## src/rtl/rv32_reg_file.sv

```systemverilog
// RV32I integer register file (x0..x31, x0 hardwired to zero); two combinational read ports, one write port.
// Reads are zero latency, writes land on the rising clk edge; no backpressure, every write is accepted.
module rv32_reg_file #(
    parameter int DATA_W = 32,
    parameter int ADDR_W = 5
) (
    input  logic              clk,
    input  logic              rst,
    input  logic              rg_wrt_en,
    input  logic [ADDR_W-1:0] rg_wrt_dest,
    input  logic [DATA_W-1:0] rg_wrt_data,
    input  logic [ADDR_W-1:0] rg_rd_addr1,
    input  logic [ADDR_W-1:0] rg_rd_addr2,
    output logic [DATA_W-1:0] rg_rd_data1,
    output logic [DATA_W-1:0] rg_rd_data2
);

    localparam int DEPTH = 2 ** ADDR_W;

    logic [DATA_W-1:0] regs [DEPTH];

    // Reset wins over a write on the same edge; entry 0 is never written so it stays cleared.
    always_ff @(posedge clk) begin
        if (!rst) begin
            for (int i = 0; i < DEPTH; i++) begin
                regs[i] <= '0;
            end
        end else if (rg_wrt_en && (rg_wrt_dest != '0)) begin
            regs[rg_wrt_dest] <= rg_wrt_data;
        end
    end

    // No write-to-read bypass: forwarding is handled outside the register file.
    assign rg_rd_data1 = (rg_rd_addr1 == '0) ? '0 : regs[rg_rd_addr1];
    assign rg_rd_data2 = (rg_rd_addr2 == '0) ? '0 : regs[rg_rd_addr2];

endmodule

```

## config.mk

```make
export PLATFORM = ihp-sg13g2
export DESIGN_NAME = rv32_reg_file
export DESIGN_NICKNAME = d
export VERILOG_FILES = /design/src/rtl/rv32_reg_file.sv
export SDC_FILE = /design/constraint.sdc
export NUM_CORES = 2
export LEC_CHECK = 0
export ABC_CLOCK_PERIOD_IN_PS = 1500
export BUFFER_PORTS_ARGS = -buffer_cell sg13g2_buf_2
export CAP_MARGIN = 0
export CORE_UTILIZATION = 40
export DETAILED_ROUTE_END_ITERATION = 7
export HOLD_SLACK_MARGIN = 0.06
export SLEW_MARGIN = 30
export SYNTH_ARGS = -nofsm -noshare
export SYNTH_HDL_FRONTEND = slang
export SYNTH_SLANG_ARGS = --single-unit
```

## constraint.sdc

```tcl
create_clock -name clk -period 1.5 [get_ports clk]
set_clock_uncertainty 0.2 [all_clocks]
set_input_delay 0.075 -clock clk [delete_from_list [all_inputs] [get_ports clk]]
set_output_delay 0.075 -clock clk [all_outputs]
set_load 0.05 [all_outputs]
```

==> key figures <==
Route
  – Wl on Metal2: 141 mm
  – Via-to-Cell Ratio: 6.38
  – Metal4 WL: 16.3 mm
  – DR WL/cell: 35.4 um
  – Final WL: 281 mm
  – WL Metal3: 123 mm
  – Antenna viol nets, final: 0
  – DRT Pass-1 Iters: 5
  – Iteration-0 DRC Markers: 3,572
  – Drt drc: 0
  – Via count: 50,700

STA
  – Setup violators final: 143
  – RSZ-0062 raised after global routing: yes
  – Worst relative slew slack: 80.7%
  – Minimum clock period: 2040 ps
  – Slew Limit Fails: 0
  – Max-fanout violation count: 1
  – Worst Slack Setup Final: -537 ps
  – Worst-Margin Slew: 483 ps
  – Fmax: 491 MHz
  – Final cycle utilization of the critical path: 136%
  – Final Hold Vio Count: 0

Floorplan
  – Die height: 554 um
  – Die Width: 554 um
  – Starting Density: 40.4%
  – N_taps: 0
  – FP Rows: 136
  – Io pins: 114
  – Core ar.: 0.266 mm2
  – Full die area: 0.307 mm2

Power and ir drop
  – Sw Ratio: 17.1%
  – Comb power frac: 7.7%
  – Net Switching: 11.5 mW
  – Power per cell area: 493 mW/mm2
  – Clock power share: 38.6%
  – Total chip power: 67.5 mW
  – Internal: 56.0 mW
  – Leakage: 9190 nW
  – Flop pwr share: 53.7%
  – Peak supply drop: 0.0273 V

Cells and area
  – Filler cell count: 14,400
  – Reg with most FFs: regs
  – Multi-input gate area: 0.0495 mm2
  – Layout Area Growth over Synthesis: 27.0%
  – Register area: 0.0494 mm2
  – Diode count: 0
  – Ratio of cells with drive above 1 in the final layout: 19.2%
  – Max reg flops: 992
  – Fin area: 0.137 mm2
  – Regs by FF count: regs x992
  – Nets: 7,982

GRT
  – Vias in the first global route: 49,500
  – Total track usage: 11.4%
  – First-pass GRT wire length: 403 mm
  – Congestion Overflow GR: 0
  – Initial antenna violation count: 2
  – Maximum number of pins on one net before global-route repair: 17

Clock tree
  – Clk root buf: buf_16
  – Clock transition at the registers of the reported paths: 30 ps
  – Worst-Skew Late Latency: 410 ps
  – Number of H-tree levels: 5
  – Total CTS buffers: 173
  – Clock Tree Buf Depth: 4
  – Clock Sink Count: 992
  – TritonCTS clock tree: done

Setup path
  – CP Class: input port to flop
  – Crit path buf inv count: 7
  – CP Capture Type: flop
  – Delay-heaviest family, CP: buffers and inverters
  – CP max FO: 8
  – Critical path launch point type: input port
  – Biggest cell delay along the critical path: 630 ps
  – Cell Chain, Critical Path: buf_2 > dlygate4sd3_1 > nand2_1 > buf_2 > nor4_2 > buf_8 > dlygate4sd3_1 > buf_8 > buf_4 > nand2_1 > o21ai_1
  – FF-to-FF setup slack: 480 ps
  – CP required: 1590 ps
  – Reg2Reg Depth: 3
  – Reg-to-reg endpoint: regs[25][12]$_SDFFCE_PN0P_
  – R2R Path Start: regs[25][12]$_SDFFCE_PN0P_
  – Worst path arrival time: 2120 ps
  – Max stage delay cell, worst path: dlygate4sd3_1

Place
  – Cell Area, Placed: 0.124 mm2
  – RD Place Congestion: 0.472
  – I/O Buffers: 113
  – Final HPWL DP: 213 mm

Hold path
  – WHS Path Cells: 2
  – WHS Endpoint: regs[6][28]$_SDFFCE_PN0P_
  – Hold Startpoint: regs[6][28]$_SDFFCE_PN0P_
  – Worst min path class: flop to flop

Yosys
  – Yosys cell types: 32
  – Mapped Area: 0.108 mm2
  – Sequential fraction of the synthesis area: 45.1%
  – FF+latch count, synth: 992
  – Synth Area per Inst: 18.3 um2
  – Post-synthesis instance total: 5,870
  – YS warnings: 1

Status
  – Status: complete, but fails checks
  – Failing checks: max-fanout violations, negative setup slack

Job
  – Max cap viols: 0
-- kinds of logic after synthesis --
| family | share of synthesized area, % |
|---|---|
| compound gates | 12.0 |
| flops | 45.1 |
| buf+inv | 9.19 |
| mux | 18.4 |
| simple gates | 15.3 |
| other cells | 0.00674 |
-- through the flow --
stage	cells	util (%)	hold slack [ps]	setup slack, ps	TNS (ps)
3_3_place_gp	7558	46.6	63.6	-552	-16850
6_report	7934	51.3	97.5	-537	-32100
5_1_grt	7934	51.3	54.8	-579	-40780
3_5_place_dp	7559	46.6	66.3	-570	-20480
4_1_cts	7865	50.9	36.8	-495	-30150
2_1_floorplan	6861	-	75.5	2.86	0
-- worst max-delay path by stage --
stage | cells after the start | start | end
2_1_floorplan | 7 | rg_rd_addr1[0] | rg_rd_data1[13]
5_1_grt | 5 | regs[22][31]$_SDFFCE_PN0P_ | rg_rd_data2[31]
6_report | 11 | rg_wrt_dest[0] | regs[7][25]$_SDFFCE_PN0P_
4_1_cts | 6 | regs[9][18]$_SDFFCE_PN0P_ | rg_rd_data1[18]
3_5_place_dp | 9 | rg_rd_addr1[0] | rg_rd_data1[0]
3_3_place_gp | 9 | rg_rd_addr2[2] | rg_rd_data2[8]
-- worst reg2reg max path, stage by stage, from the launching register on --
cell and delay [ps]:
dfrbpq_2 200, nand2_1 50, o21ai_1 80, dlygate4sd3_1 370
-- routing by layer --
layer   part of all wire, %  vias to the layer above  GRT usage [%]
Metal5                 0.16                        -         0.0365
Metal4                  5.8                       30          0.617
Metal1                    -                    24900              -
Metal3                   44                     1967           18.4
Metal2                   50                    23800           27.5
-- synthesized netlist by cell type (all sizes together) --
| cell | n | share of area, % |
|---|---|---|
| mux2 | 276 | 4.6 |
| and4 | 1 | 0.013 |
| inv | 33 | 0.17 |
| o21ai | 1025 | 8.6 |
| nor2b | 38 | 0.32 |
| nand2b | 8 | 0.067 |
| nor2 | 35 | 0.29 |
| a21oi | 42 | 0.35 |
| tiehi | 1 | 0.0067 |
| nor3 | 22 | 0.27 |
| nand2 | 1926 | 13 |
| or4 | 1 | 0.013 |
| dfrbpq | 992 | 45 |
| nand3b | 6 | 0.071 |
| nand3 | 114 | 0.96 |
| and3 | 3 | 0.035 |
| and2 | 6 | 0.051 |
| or2 | 4 | 0.034 |
| a221oi | 114 | 1.5 |
| a22oi | 60 | 0.60 |
| buf | 687 | 9.0 |
| mux4 | 388 | 14 |
| nand4 | 8 | 0.081 |
| a21o | 78 | 0.92 |
| nor4 | 2 | 0.040 |
-- timing repair --
| action | 4_1_cts | 5_1_grt |
|---|---|---|
| setup buffers | 53 | 58 |
| hold endpoints to repair | 992 | 156 |
| setup endpoints to repair | 64 | 142 |
| hold buffers | 78 | 18 |
| pin swaps | 119 | 108 |
| gates resized for setup | 454 | 209 |
-- area by class of cell --
class	instances	share of cell area, %
tie cells	992	5.26
flip-flops and latches	992	36.1
clock buffers	177	5.87
repair buffers	1583	16.5
inverters	33	0.131
multi-input cells	4157	36.1
-- power by group through the flow --
stage	logic (mW)	registers [mW]	clock network, mW
2_1_floorplan	3.15	36.4	0
3_3_place_gp	4.72	36.5	0
3_5_place_dp	4.75	36.5	0
4_1_cts	5.08	36.2	26.0
5_1_grt	5.48	36.2	27.0
6_report	5.20	36.2	26.0
-- layout by cell type, fill, tap and decap left out, drive strengths merged, types with 22 or more instances in the layout --
master / netlist / routed
dlygate4sd3: 0 / 88
inv: 33 / 33
nand2: 1926 / 1926
a21oi: 42 / 42
a21o: 78 / 78
o21ai: 1025 / 1025
a221oi: 114 / 114
nor2b: 38 / 38
nor2: 35 / 35
mux4: 388 / 388
a22oi: 60 / 60
tiehi: 1 / 992
dfrbpq: 992 / 992
nand3: 114 / 114
buf: 687 / 1670
nor3: 22 / 22
mux2: 276 / 276
Note: power is estimated with default switching activity, not from simulation.
